## config.mk

```make
export PLATFORM = ihp-sg13g2
export DESIGN_NAME = mem_port_arbiter
export DESIGN_NICKNAME = d
export VERILOG_FILES = /design/src/rtl/mem_port_arbiter.sv
export SDC_FILE = /design/constraint.sdc
export NUM_CORES = 1
export LEC_CHECK = 0
export ABC_AREA = 0
export BUFFER_PORTS_ARGS = -buffer_cell sg13g2_buf_2
export CAP_MARGIN = 20
export CORE_MARGIN = 24
export CORE_UTILIZATION = 49
export CTS_CLUSTER_DIAMETER = 200
export DETAILED_ROUTE_END_ITERATION = 7
export HOLD_SLACK_MARGIN = 0.08
export PLACE_DENSITY = 0.81
export SKIP_LAST_GASP = 1
export SLEW_MARGIN = 30
export SYNTH_ARGS = -nofsm -noshare
export SYNTH_HDL_FRONTEND = slang
export SYNTH_SLANG_ARGS = --single-unit
export TNS_END_PERCENT = 10
```

## constraint.sdc

```tcl
create_clock -name mclk -period 3.8 [get_ports mclk]
set_input_delay 0.19 -clock mclk [delete_from_list [all_inputs] [get_ports mclk]]
set_output_delay 0.19 -clock mclk [all_outputs]
set_load 0.05 [all_outputs]
```

## src/rtl/mem_port_arbiter.sv

```systemverilog
// Purpose : arbitrates one single-port fixed-latency memory between the CPU fetch (F) and memory (M) stages.
// Latency : request seen in IDLE at cycle t -> mem_en t+1..t+LATENCY, one-cycle ack at t+LATENCY+1.
// Backpressure: a requester holds reqX until its ack; stallcF/stallcM freeze the pipeline while waiting.
//
// Ports:
//   mclk, reset          clock, asynchronous active-high reset
//   reqF, addrF          fetch read request (held until ackF)
//   rdataF, ackF         fetch read data (registered, held) and completion pulse
//   reqM, weM, addrM,    data-stage request, 1=write 0=read, held until ackM
//   wdataM
//   rdataM, ackM         data-stage read data (registered, held) and completion pulse
//   stallcF, stallcM     reqX & ~ackX, combinational, to the hazard unit
//   mem_en, mem_we,      registered memory controls, stable for the whole access
//   mem_addr, mem_wdata
//   mem_rdata            memory read data, valid in the last access cycle
//   conflict_cnt         saturating count of IDLE cycles where both ports were eligible
module mem_port_arbiter #(
    parameter int AW      = 32,
    parameter int DW      = 32,
    parameter int LATENCY = 2,
    parameter int CW      = 16
) (
    input  logic          mclk,
    input  logic          reset,
    input  logic          reqF,
    input  logic [AW-1:0] addrF,
    output logic [DW-1:0] rdataF,
    output logic          ackF,
    input  logic          reqM,
    input  logic          weM,
    input  logic [AW-1:0] addrM,
    input  logic [DW-1:0] wdataM,
    output logic [DW-1:0] rdataM,
    output logic          ackM,
    output logic          stallcF,
    output logic          stallcM,
    output logic          mem_en,
    output logic          mem_we,
    output logic [AW-1:0] mem_addr,
    output logic [DW-1:0] mem_wdata,
    input  logic [DW-1:0] mem_rdata,
    output logic [CW-1:0] conflict_cnt
);

    localparam int CNTW = $clog2(LATENCY + 1);
    localparam logic [CNTW-1:0] CNT_LOAD = CNTW'(LATENCY - 1);

    typedef enum logic {
        IDLE   = 1'b0,
        ACCESS = 1'b1
    } state_t;

    typedef enum logic [1:0] {
        GNT_NONE = 2'd0,
        GNT_F    = 2'd1,
        GNT_M    = 2'd2
    } grant_t;

    state_t          state, state_nxt;
    grant_t          grant, grant_nxt;
    logic [CNTW-1:0] cnt, cnt_nxt;
    logic            ackF_nxt, ackM_nxt;
    logic [DW-1:0]   rdataF_nxt, rdataM_nxt;
    logic            mem_en_nxt, mem_we_nxt;
    logic [AW-1:0]   mem_addr_nxt;
    logic [DW-1:0]   mem_wdata_nxt;
    logic [CW-1:0]   conflict_nxt;
    logic            elig_f, elig_m;

    // A requester still holds req during its own ack cycle; masking with ack
    // keeps the finished request from being granted a second time and lets the
    // other port win that cycle, so back-to-back M traffic cannot starve F.
    assign elig_f = reqF & ~ackF;
    assign elig_m = reqM & ~ackM;

    assign stallcF = reqF & ~ackF;
    assign stallcM = reqM & ~ackM;

    always_comb begin
        state_nxt     = state;
        grant_nxt     = grant;
        cnt_nxt       = cnt;
        ackF_nxt      = 1'b0;
        ackM_nxt      = 1'b0;
        rdataF_nxt    = rdataF;
        rdataM_nxt    = rdataM;
        mem_en_nxt    = mem_en;
        mem_we_nxt    = mem_we;
        mem_addr_nxt  = mem_addr;
        mem_wdata_nxt = mem_wdata;
        conflict_nxt  = conflict_cnt;

        case (state)
            IDLE: begin
                if (elig_f && elig_m && (conflict_cnt != {CW{1'b1}})) begin
                    conflict_nxt = conflict_cnt + CW'(1);
                end
                // M has priority; its request fields are captured only here.
                if (elig_m) begin
                    grant_nxt     = GNT_M;
                    state_nxt     = ACCESS;
                    cnt_nxt       = CNT_LOAD;
                    mem_en_nxt    = 1'b1;
                    mem_we_nxt    = weM;
                    mem_addr_nxt  = addrM;
                    mem_wdata_nxt = wdataM;
                end else if (elig_f) begin
                    grant_nxt    = GNT_F;
                    state_nxt    = ACCESS;
                    cnt_nxt      = CNT_LOAD;
                    mem_en_nxt   = 1'b1;
                    mem_we_nxt   = 1'b0;
                    mem_addr_nxt = addrF;
                end
            end
            ACCESS: begin
                // cnt==0 marks the last access cycle, where mem_rdata is valid.
                if (cnt == '0) begin
                    state_nxt  = IDLE;
                    grant_nxt  = GNT_NONE;
                    mem_en_nxt = 1'b0;
                    mem_we_nxt = 1'b0;
                    if (grant == GNT_M) begin
                        ackM_nxt = 1'b1;
                        if (!mem_we) begin
                            rdataM_nxt = mem_rdata;
                        end
                    end else if (grant == GNT_F) begin
                        ackF_nxt   = 1'b1;
                        rdataF_nxt = mem_rdata;
                    end
                end else begin
                    cnt_nxt = cnt - 1'b1;
                end
            end
            default: begin
                state_nxt = IDLE;
            end
        endcase
    end

    // Reset during an access simply abandons it; a requester still asserting
    // req is granted afresh once reset releases.
    always_ff @(posedge mclk or posedge reset) begin
        if (reset) begin
            state        <= IDLE;
            grant        <= GNT_NONE;
            cnt          <= '0;
            ackF         <= 1'b0;
            ackM         <= 1'b0;
            rdataF       <= '0;
            rdataM       <= '0;
            mem_en       <= 1'b0;
            mem_we       <= 1'b0;
            mem_addr     <= '0;
            mem_wdata    <= '0;
            conflict_cnt <= '0;
        end else begin
            state        <= state_nxt;
            grant        <= grant_nxt;
            cnt          <= cnt_nxt;
            ackF         <= ackF_nxt;
            ackM         <= ackM_nxt;
            rdataF       <= rdataF_nxt;
            rdataM       <= rdataM_nxt;
            mem_en       <= mem_en_nxt;
            mem_we       <= mem_we_nxt;
            mem_addr     <= mem_addr_nxt;
            mem_wdata    <= mem_wdata_nxt;
            conflict_cnt <= conflict_nxt;
        end
    end

endmodule

```

==> flow_summary.toml, run 1 <==
[detailed_routing]
drc = 0
vias = 5107
drtAntennaViolNets = 0
wl_metal2_mm = 14.9
drtIter0Drc = 167
wl_mm = 31.8
route.detailed.wl_per_inst_um = 37.1
wl_metal3_mm = 16.1
routed-wl-metal4_um = 703
drtPass1Iterations = 4
drt-vias-per-instance = 5.96

[placement]
place_congestion = 0.623
hpwl_mm = 22.9
post-place-ws_ns = 1.96
place.port_buffers = 282

[global_route]
grt_pass1_vias = 5773
track_usage_pct = 10.3
grt_pass1_wl_mm = 46.5
antenna_found_initial = 0
grt_max_degree = 17
overflow = 0

[critical_path]
arrival_ns = 1.98
path_max_fanout = 8
critPathKind = "flop to flop"
worst-r2r-setup-slack_ns = 2.05
required_ns = 4.04
reg2reg_depth = 6
reg2reg_from = "cnt[0]"
r2r-end = "rdataF[1]"
critical_path.endpoint_type = "flop"
cp-start-kind = "flop"

[yosys]
yosys_warnings = 1
synthMuxAreaShare_pct = 25.3
synth_flop_cell = "dfrbpq_1"
yosys.area_share.simple_pct = 5.39
ys_ff_latch = 153
synthXorXnorAreaFrac_pct = 0.746
synthTopCellsByArea = "dfrbpq_1, mux2_1, buf_2"
netlist_instances = 432
synth_common_cells = "mux2_1, dfrbpq_1, buf_2, a21oi_1, nand2_1"
syn-num-nets = 565
synth_cell_type_count = 33
yosysTopAreaCellShare_pct = 64.2
yosys.area.top_type = "dfrbpq_1"
seq_area_frac_synth_pct = 64.2
syn_area_um2 = 11700
avgSynthCellArea_um2 = 27.0
synth_comb_area_leader = "multiplexers"
yosysMostFrequentCell = "mux2_1"
synth-compound-area-share_pct = 1.62

[floorplan]
io_pins = 283
dieArea_um2 = 41000
dieWidth_um = 202
start_util_pct = 50.1
rows = 40
core_um2 = 23300
floorplan.tapcells = 0
die_y_um = 202

[clocking]
clock-sinks = 153
cts_root_buf = "buf_8"
ctsHoldBuffers = 65
htreeDepth = 5
clkLatencyLatePin_ns = 0.37
cts_buffers = 49
cts_resized = 0
clk_pin_slew_ns = 0.03
cts_tree = "done"
cts_setup_buffers = 0
clockBufferDepth = 3

[timing]
setup-tns-final_ns = 0
drv_fanout = 1
rsz0062_at_grt = "no"
setup_viol = 0
slew_headroom_pct = 80.5
timing.hold.ws_ns = 0.108
tightest_slew_ns = 0.488
hold_violations = 0
min_period_ns = 1.75
fin_skew_ns = 0.0111
setup_slack_ns = 2.05
finalCritPeriodShare_pct = 45.9
max_freq_ghz = 0.573
slew_viol_final = 0

[pwr]
cellPowerDensity_nw_per_um2 = 481
leakagePower_nw = 576
power_w = 0.00814
ir_drop_v = 0.00436

[min_path]
min_from = "addrM[12]"
hold_depth = 3
whs_endpoint = "mem_addr[12]"
min_path_type = "input pin to flop"

[layout]
area_delta_synth_final_pct = 44.8
num-fill-cells = 887
antennaDiodeCount = 0
final_nets = 985
drive_above_1_share_pct = 40.0

[status]
violations = "max-fanout violations"
status = "finished with violations"

[run]
cap_violations = 0
report_power, final:
| part | total, W | internal (W) | switching (W) |
|---|---|---|---|
| sequential | 0.00349 | 0.00320 | 0.000292 |
| clock | 0.00180 | 0.00125 | 0.000545 |
| combinational | 0.00285 | 0.00101 | 0.00184 |
critical path, cell delays in order (launching register included):
cell,delay [ns]
dfrbpq_1,0.21
nor2_2,0.09
nand2_2,0.12
nor3_1,0.41
buf_1,0.31
buf_1,0.26
mux2_1,0.21
routing by layer:
metal	vias up	track usage [%]	part of all wire [%]
Metal5	-	0	0
Metal4	0	0.234	2.2
Metal3	98	18.2	51
Metal2	2485	23.1	47
Metal1	2524	-	-
kinds of logic (layout without fill, tap and decap cells):
kind of cell / count (synthesis) / count (layout)
AO/OA/AOI/OAI: 20 / 20
XOR/XNOR: 6 / 6
buffers and inverters: 32 / 457
flip-flops: 153 / 153
multiplexers: 163 / 163
AND/OR/NAND/NOR: 58 / 58
registers in the layout, summed over array words and instances (netlist names):
| signal | cells |
|---|---|
| mem_addr | 32 |
| mem_wdata | 32 |
| rdataF | 32 |
| rdataM | 32 |
| conflict_cnt | 16 |
| cnt | 2 |
| grant | 2 |
| ackF | 1 |
| ackM | 1 |
| mem_en | 1 |
| mem_we | 1 |
| state | 1 |
how the worst max path moves through the flow:
| stage | start | to | slack [ns] | cells after the start |
|---|---|---|---|---|
| 2_1_floorplan | reset | ackF | 0.80 | 1 |
| 3_3_place_gp | cnt[0] | rdataF[5] | 2.10 | 6 |
| 3_5_place_dp | cnt[0] | rdataF[0] | 1.96 | 6 |
| 4_1_cts | cnt[0] | rdataF[1] | 1.97 | 6 |
| 5_1_grt | cnt[0] | rdataF[1] | 1.83 | 6 |
| 6_report | cnt[0] | rdataF[1] | 2.05 | 6 |
cell type report:
class / instances / area, um^2 / area share [%]
Sequential cell: 153 / 7500 / 44.3
Timing Repair Buffer: 394 / 3960 / 23.4
Multi-Input combinational cell: 247 / 3860 / 22.8
Clock buffer: 49 / 1500 / 8.89
Inverter: 7 / 50.8 / 0.300
Clock inverter: 7 / 38.1 / 0.225
cells in the final DEF (no fill, tap or decap), drive strengths merged:
cell and count:
xnor2 1, a21o 2, inv 14, and3 3, dlygate4sd3 65, nand2b 4
nand2 10, and4 5, or3 1, nand3b 1, nor2b 1, buf 378
nand3 5, a21oi 12, mux2 163, dfrbpq 153, nor3 5, nor2 6
or2 1, xor2 5, and2 2, nor4 7, nand4 7, o21ai 6
through the flow:
step / util (%) / instance area, um^2 / instances
floorplan: - / 11700 / 432
global placement: 61.4 / 14300 / 736
detailed placement: 61.4 / 14300 / 736
CTS: 72.6 / 16900 / 857
global route: 72.6 / 16900 / 857
finish: 72.6 / 16900 / 857
(Power assumes the default switching activity.)
==> inputs of run 2 (changes only) <==
--- a/config.mk
+++ b/config.mk
@@ -5,15 +5,15 @@
 export SDC_FILE = /design/constraint.sdc
 export NUM_CORES = 1
 export LEC_CHECK = 0
-export ABC_AREA = 0
+export ABC_AREA = 1
 export BUFFER_PORTS_ARGS = -buffer_cell sg13g2_buf_2
 export CAP_MARGIN = 20
 export CORE_MARGIN = 24
-export CORE_UTILIZATION = 49
+export CORE_UTILIZATION = 45
 export CTS_CLUSTER_DIAMETER = 200
 export DETAILED_ROUTE_END_ITERATION = 7
 export HOLD_SLACK_MARGIN = 0.08
-export PLACE_DENSITY = 0.81
+export PLACE_DENSITY = 0.79
 export SKIP_LAST_GASP = 1
 export SLEW_MARGIN = 30
 export SYNTH_ARGS = -nofsm -noshare
==> constraint.sdc (replaced) <==
create_clock -name mclk -period 1.5 [get_ports mclk]
set_input_delay 0.075 -clock mclk [delete_from_list [all_inputs] [get_ports mclk]]
set_output_delay 0.075 -clock mclk [all_outputs]
set_load 0.05 [all_outputs]
==> flow_summary.toml, run 2 <==
[status]
status = "finished with violations"
violations = "max-fanout violations"

[floorplan]
dieArea_um2 = 43600
rows = 41
io_pins = 283
die_y_um = 209
core_um2 = 24900
floorplan.tapcells = 0
dieWidth_um = 209
start_util_pct = 46.7

[timing]
fin_skew_ns = 0.00744
tightest_slew_ns = 0.350
slew_headroom_pct = 86.0
setup_viol = 0
max_freq_ghz = 0.669
drv_fanout = 1
min_period_ns = 1.50
timing.hold.ws_ns = 0.104
finalCritPeriodShare_pct = 99.7
rsz0062_at_grt = "yes"
slew_viol_final = 0
hold_violations = 0

[global_route]
overflow = 0
antenna_found_initial = 0
grt_pass1_vias = 6679
grt_pass1_wl_mm = 54.6
grt_max_degree = 17
track_usage_pct = 11.2

[layout]
layout_common_cells = "buf_2, dfrbpq_1, o21ai_1, dlygate4sd3_1, nand2_1"
final_area_um2 = 18400
num-fill-cells = 894
final_nets = 1275
area_delta_synth_final_pct = 58.2
layout_commonest_cell = "buf_2"
antennaDiodeCount = 0
drive_above_1_share_pct = 32.0

[yosys]
yosysTopAreaCellShare_pct = 64.3
yosys.area.top_type = "dfrbpq_1"
seq_area_frac_synth_pct = 64.3
yosys.area_share.simple_pct = 12.8
avgSynthCellArea_um2 = 18.8
synth-compound-area-share_pct = 11.5
synthXorXnorAreaFrac_pct = 1.12
synth_common_cells = "dfrbpq_1, o21ai_1, nand2_1, inv_1, nand2b_1"
syn_area_um2 = 11700
yosysMostFrequentCell = "dfrbpq_1"
synth_cell_type_count = 20
synth_flop_cell = "dfrbpq_1"
synthMuxAreaShare_pct = 4.98
ys_ff_latch = 153
synth_comb_area_leader = "simple AND/OR/NAND/NOR gates"
synthTopCellsByArea = "dfrbpq_1, o21ai_1, nand2_1"
syn-num-nets = 752
yosys_warnings = 1
netlist_instances = 619

[placement]
hpwl_mm = 24.0
place.port_buffers = 282
place_congestion = 0.627
placed_area_um2 = 14700

[detailed_routing]
wl_metal3_mm = 16.8
drc = 0
vias = 6618
drtIter0Drc = 443
wl_mm = 37.8
routed-wl-metal4_mm = 1.51
drt-vias-per-instance = 5.77
wl_metal2_mm = 19.4
route.detailed.wl_per_inst_um = 32.9
drtAntennaViolNets = 0
drtPass1Iterations = 5

[min_path]
min_path_type = "input pin to flop"
hold_depth = 6
min_from = "reqM"
whs_endpoint = "mem_we"

[critical_path]
critical_path.endpoint_type = "flop"
r2r-end = "mem_addr[20]"
cp-start-kind = "flop"
path_max_fanout = 8
reg2reg_from = "ackM"
reg2reg_depth = 8
critPathKind = "flop to flop"
worst-r2r-setup-slack_ns = 0.005
timing.critical_path.from = "ackM"
required_ns = 1.74
arrival_ns = 1.74

[run]
cap_violations = 0

[clocking]
clock-sinks = 153
cts_tree = "done"
cts_buffers = 49
clk_pin_slew_ns = 0.03
htreeDepth = 5
clkLatencyLatePin_ns = 0.37
cts_root_buf = "buf_8"
clockBufferDepth = 3

[pwr]
cellPowerDensity_nw_per_um2 = 1120
leakagePower_nw = 621
ir_drop_v = 0.0132
## run 2: cell types whose count changed in the layout (fill, tap and decap cells not counted), sizes merged, moves of 5 or more
cell,delta
a21oi,-9
and4,-5
buf,+48
dlygate4sd3,+65
inv,+49
mux2,-131
nand2,+114
nand2b,+32
nand4,-7
nor4,-7
o21ai,+136
xnor2,+7
## run 2: logic make-up after synthesis
kind of cell,Yosys count
AOI/OAI and AO/OA,147
xor gates and xnor gates,9
buffers and inverters,91
DFF,153
muxes,32
and+or+nand+nor,187
## run 2: how the worst max path moves through the flow
| stage | end | depth (start not counted) |
|---|---|---|
| 2_1_floorplan | conflict_cnt[0] | 11 |
| 3_3_place_gp | conflict_cnt[3] | 11 |
| 3_5_place_dp | conflict_cnt[2] | 11 |
| 4_1_cts | conflict_cnt[1] | 11 |
| 5_1_grt | conflict_cnt[2] | 11 |
| 6_report | mem_addr[20] | 8 |
## run 2: timing repair
item	4_1_cts	5_1_grt
gates resized for setup	1	12
endpoints found under the setup margin	4	26
hold buffers	130	0
pin swaps	1	6
endpoints found under the hold margin	130	0
setup buffers	1	5
## run 2: through the flow
| step | utilization (%) | setup WS [ns] | instances | TNS [ns] | power, W |
|---|---|---|---|---|---|
| final | 73.9 | 0.00492 | 1147 | 0 | 0.0207 |
| after floorplan | - | -0.172 | 619 | -1.59 | 0.0131 |
| after CTS | 73.6 | 0.0119 | 1142 | 0 | 0.0204 |
| after detailed placement | 58.8 | -0.0436 | 955 | -0.148 | 0.0155 |
| after global placement | 58.8 | 0.0110 | 955 | 0 | 0.0154 |
| after global routing | 73.9 | -0.100 | 1147 | -1.12 | 0.0214 |
## run 2: critical path, stage by stage (launching register included)
cell           delay [ns]
dfrbpq_1             0.17
nor2b_1              0.10
buf_2                0.14
buf_2                0.14
buf_1                0.16
nand2b_1             0.11
o21ai_1              0.07
dlygate4sd3_1        0.41
o21ai_1              0.07
## run 2: final cells by class
| class | count | area (um^2) | area share [%] |
|---|---|---|---|
| multi-input combinational | 375 | 3550 | 19.3 |
| timing repair buffer | 507 | 5530 | 30.0 |
| clock inverter | 7 | 38.1 | 0.207 |
| clock buffer | 49 | 1500 | 8.16 |
| inverter | 56 | 310 | 1.68 |
| sequential | 153 | 7500 | 40.7 |
## run 2: routing by layer
| layer | track usage [%] | part of all wire (%) |
|---|---|---|
| Metal3 | 17.7 | 45 |
| Metal2 | 27.7 | 51 |
| Metal4 | 0.403 | 4.0 |
| Metal5 | 0 | 0 |
## run 2: power by group
group | total, W | internal (W) | switching [W]
Sequential | 0.00875 | 0.00807 | 0.000680
Clock | 0.00458 | 0.00317 | 0.00141
Combinational | 0.00737 | 0.00227 | 0.00510
Total | 0.0207 | 0.0135 | 0.00719
==> inputs of run 3 (changes only) <==
--- a/config.mk
+++ b/config.mk
@@ -9,11 +9,11 @@
 export BUFFER_PORTS_ARGS = -buffer_cell sg13g2_buf_2
 export CAP_MARGIN = 20
 export CORE_MARGIN = 24
-export CORE_UTILIZATION = 45
+export CORE_UTILIZATION = 50
 export CTS_CLUSTER_DIAMETER = 200
 export DETAILED_ROUTE_END_ITERATION = 7
 export HOLD_SLACK_MARGIN = 0.08
-export PLACE_DENSITY = 0.79
+export PLACE_DENSITY = 0.83
 export SKIP_LAST_GASP = 1
 export SLEW_MARGIN = 30
 export SYNTH_ARGS = -nofsm -noshare
==> constraint.sdc (replaced) <==
create_clock -name mclk -period 1.8 [get_ports mclk]
set_input_delay 0.09 -clock mclk [delete_from_list [all_inputs] [get_ports mclk]]
set_output_delay 0.09 -clock mclk [all_outputs]
set_load 0.05 [all_outputs]
==> flow_summary.toml, run 3 (synthesis gave the netlist of run 2 again) <==
[layout]
final_area_um2 = 18200
layout_common_cells = "buf_2, dfrbpq_1, o21ai_1, dlygate4sd3_1, nand2_1"
drive_above_1_share_pct = 31.0
fin_util_pct = 81.1
multi_input_area_um2 = 3550
instances_no_fill = 1137
layout_commonest_cell = "buf_2"
num-fill-cells = 670
final_nets = 1265
antennaDiodeCount = 0
area_delta_synth_final_pct = 56.6
seq_area_um2 = 7500

[detailed_routing]
wl_mm = 41.2
drtIter0Drc = 697
route.detailed.wl_per_inst_um = 36.3
drt-vias-per-instance = 6.24
wl_metal3_mm = 17.4
drtAntennaViolNets = 0
vias = 7096
routed-wl-metal4_mm = 3.20
wl_metal2_mm = 20.6
drc = 0
drtPass1Iterations = 7

[floorplan]
core_um2 = 22500
dieArea_um2 = 40300
rows = 39
io_pins = 283
start_util_pct = 51.8
floorplan.tapcells = 0
die_y_um = 201
dieWidth_um = 201

[critical_path]
cp-start-kind = "flop"
path_max_fanout = 8
arrival_ns = 1.95
required_ns = 2.03
critical_path.endpoint_type = "flop"
critPathKind = "flop to flop"

[clocking]
clockBufferDepth = 3
cts_tree = "done"
htreeDepth = 5
cts_root_buf = "buf_8"
clkLatencyLatePin_ns = 0.37
clock-sinks = 153
clk_pin_slew_ns = 0.03
cts_buffers = 49

[timing]
min_period_ns = 1.72
finalCritPeriodShare_pct = 95.4
setup-tns-final_ns = 0
slew_viol_final = 0
max_freq_ghz = 0.582
hold_violations = 0
fin_skew_ns = 0.00823
setup_viol = 0
drv_fanout = 1
setup_slack_ns = 0.0823
tightest_slew_ns = 0.319
rsz0062_at_grt = "yes"
slew_headroom_pct = 87.3

[placement]
post-place-ws_ns = 0.0887
placed_cells = 949
place.port_buffers = 282
placed_area_um2 = 14500
place_congestion = 0.612
hpwl_mm = 23.7

[pwr]
cellPowerDensity_nw_per_um2 = 962
leakagePower_nw = 486
ir_drop_v = 0.0145

[global_route]
grt_max_degree = 17
track_usage_pct = 13.3
grt_pass1_vias = 6764
grt_pass1_wl_mm = 58.1
antenna_found_initial = 0
overflow = 0

[status]
violations = "max-fanout violations"
status = "finished with violations"

[min_path]
min_path_type = "input pin to flop"

[run]
cap_violations = 0
[run 3: final timing paths]
check                      startpoint            to  slack, ns  cells past startpoint
hold / removal                   reqF         state       0.16                      7
setup reg to reg                 ackM   mem_addr[7]       0.08                      8
max in group asynchronous       reset  mem_wdata[3]       0.69                      6
hold reg to reg            rdataM[13]    rdataM[13]       0.29                      2
min in group asynchronous       reset     rdataM[6]       0.40                      3
setup / recovery                 ackM   mem_addr[7]       0.08                      8
[run 3: cell type report]
type / instances / share of cell area (%)
clock inverters: 7 / 0.209
clock buffers: 49 / 8.25
repair buffers: 497 / 29.3
inverters: 56 / 1.68
flip-flops and latches: 153 / 41.1
multi-input cells: 375 / 19.4
[run 3: routing by layer]
layer,GRT usage [%],share of wire [%],up-vias
Metal5,0,0.12,-
Metal4,1.08,7.8,10
Metal3,19.1,42,497
Metal2,34.9,50,3408
Metal1,-,-,3181
[run 3: critical path: stages (launching register included)]
cell	delay [ns]
dfrbpq_1	0.20
nor2b_2	0.14
buf_2	0.17
buf_1	0.15
buf_1	0.22
nand2b_1	0.15
o21ai_1	0.06
dlygate4sd3_1	0.41
o21ai_1	0.08
[run 3: repair_timing]
action                     4_1_cts  5_1_grt
setup buffers                    0        2
hold buffers                   130        0
hold endpoints to repair       130        0
setup endpoints to repair        0       22
resized for setup                0        6
[run 3: power breakdown]
part | switching [W] | internal, W
Sequential | 0.000669 | 0.00672
Clock | 0.00123 | 0.00265
Combinational | 0.00442 | 0.00187
Total | 0.00632 | 0.0112
[run 3: through the flow]
stage                     hold WS [ns]  power (W)
after floorplan                  0.200     0.0109
after global placement           0.268     0.0128
after detailed placement         0.271     0.0129
after CTS                        0.132     0.0170
after global routing             0.145     0.0181
final                            0.155     0.0175
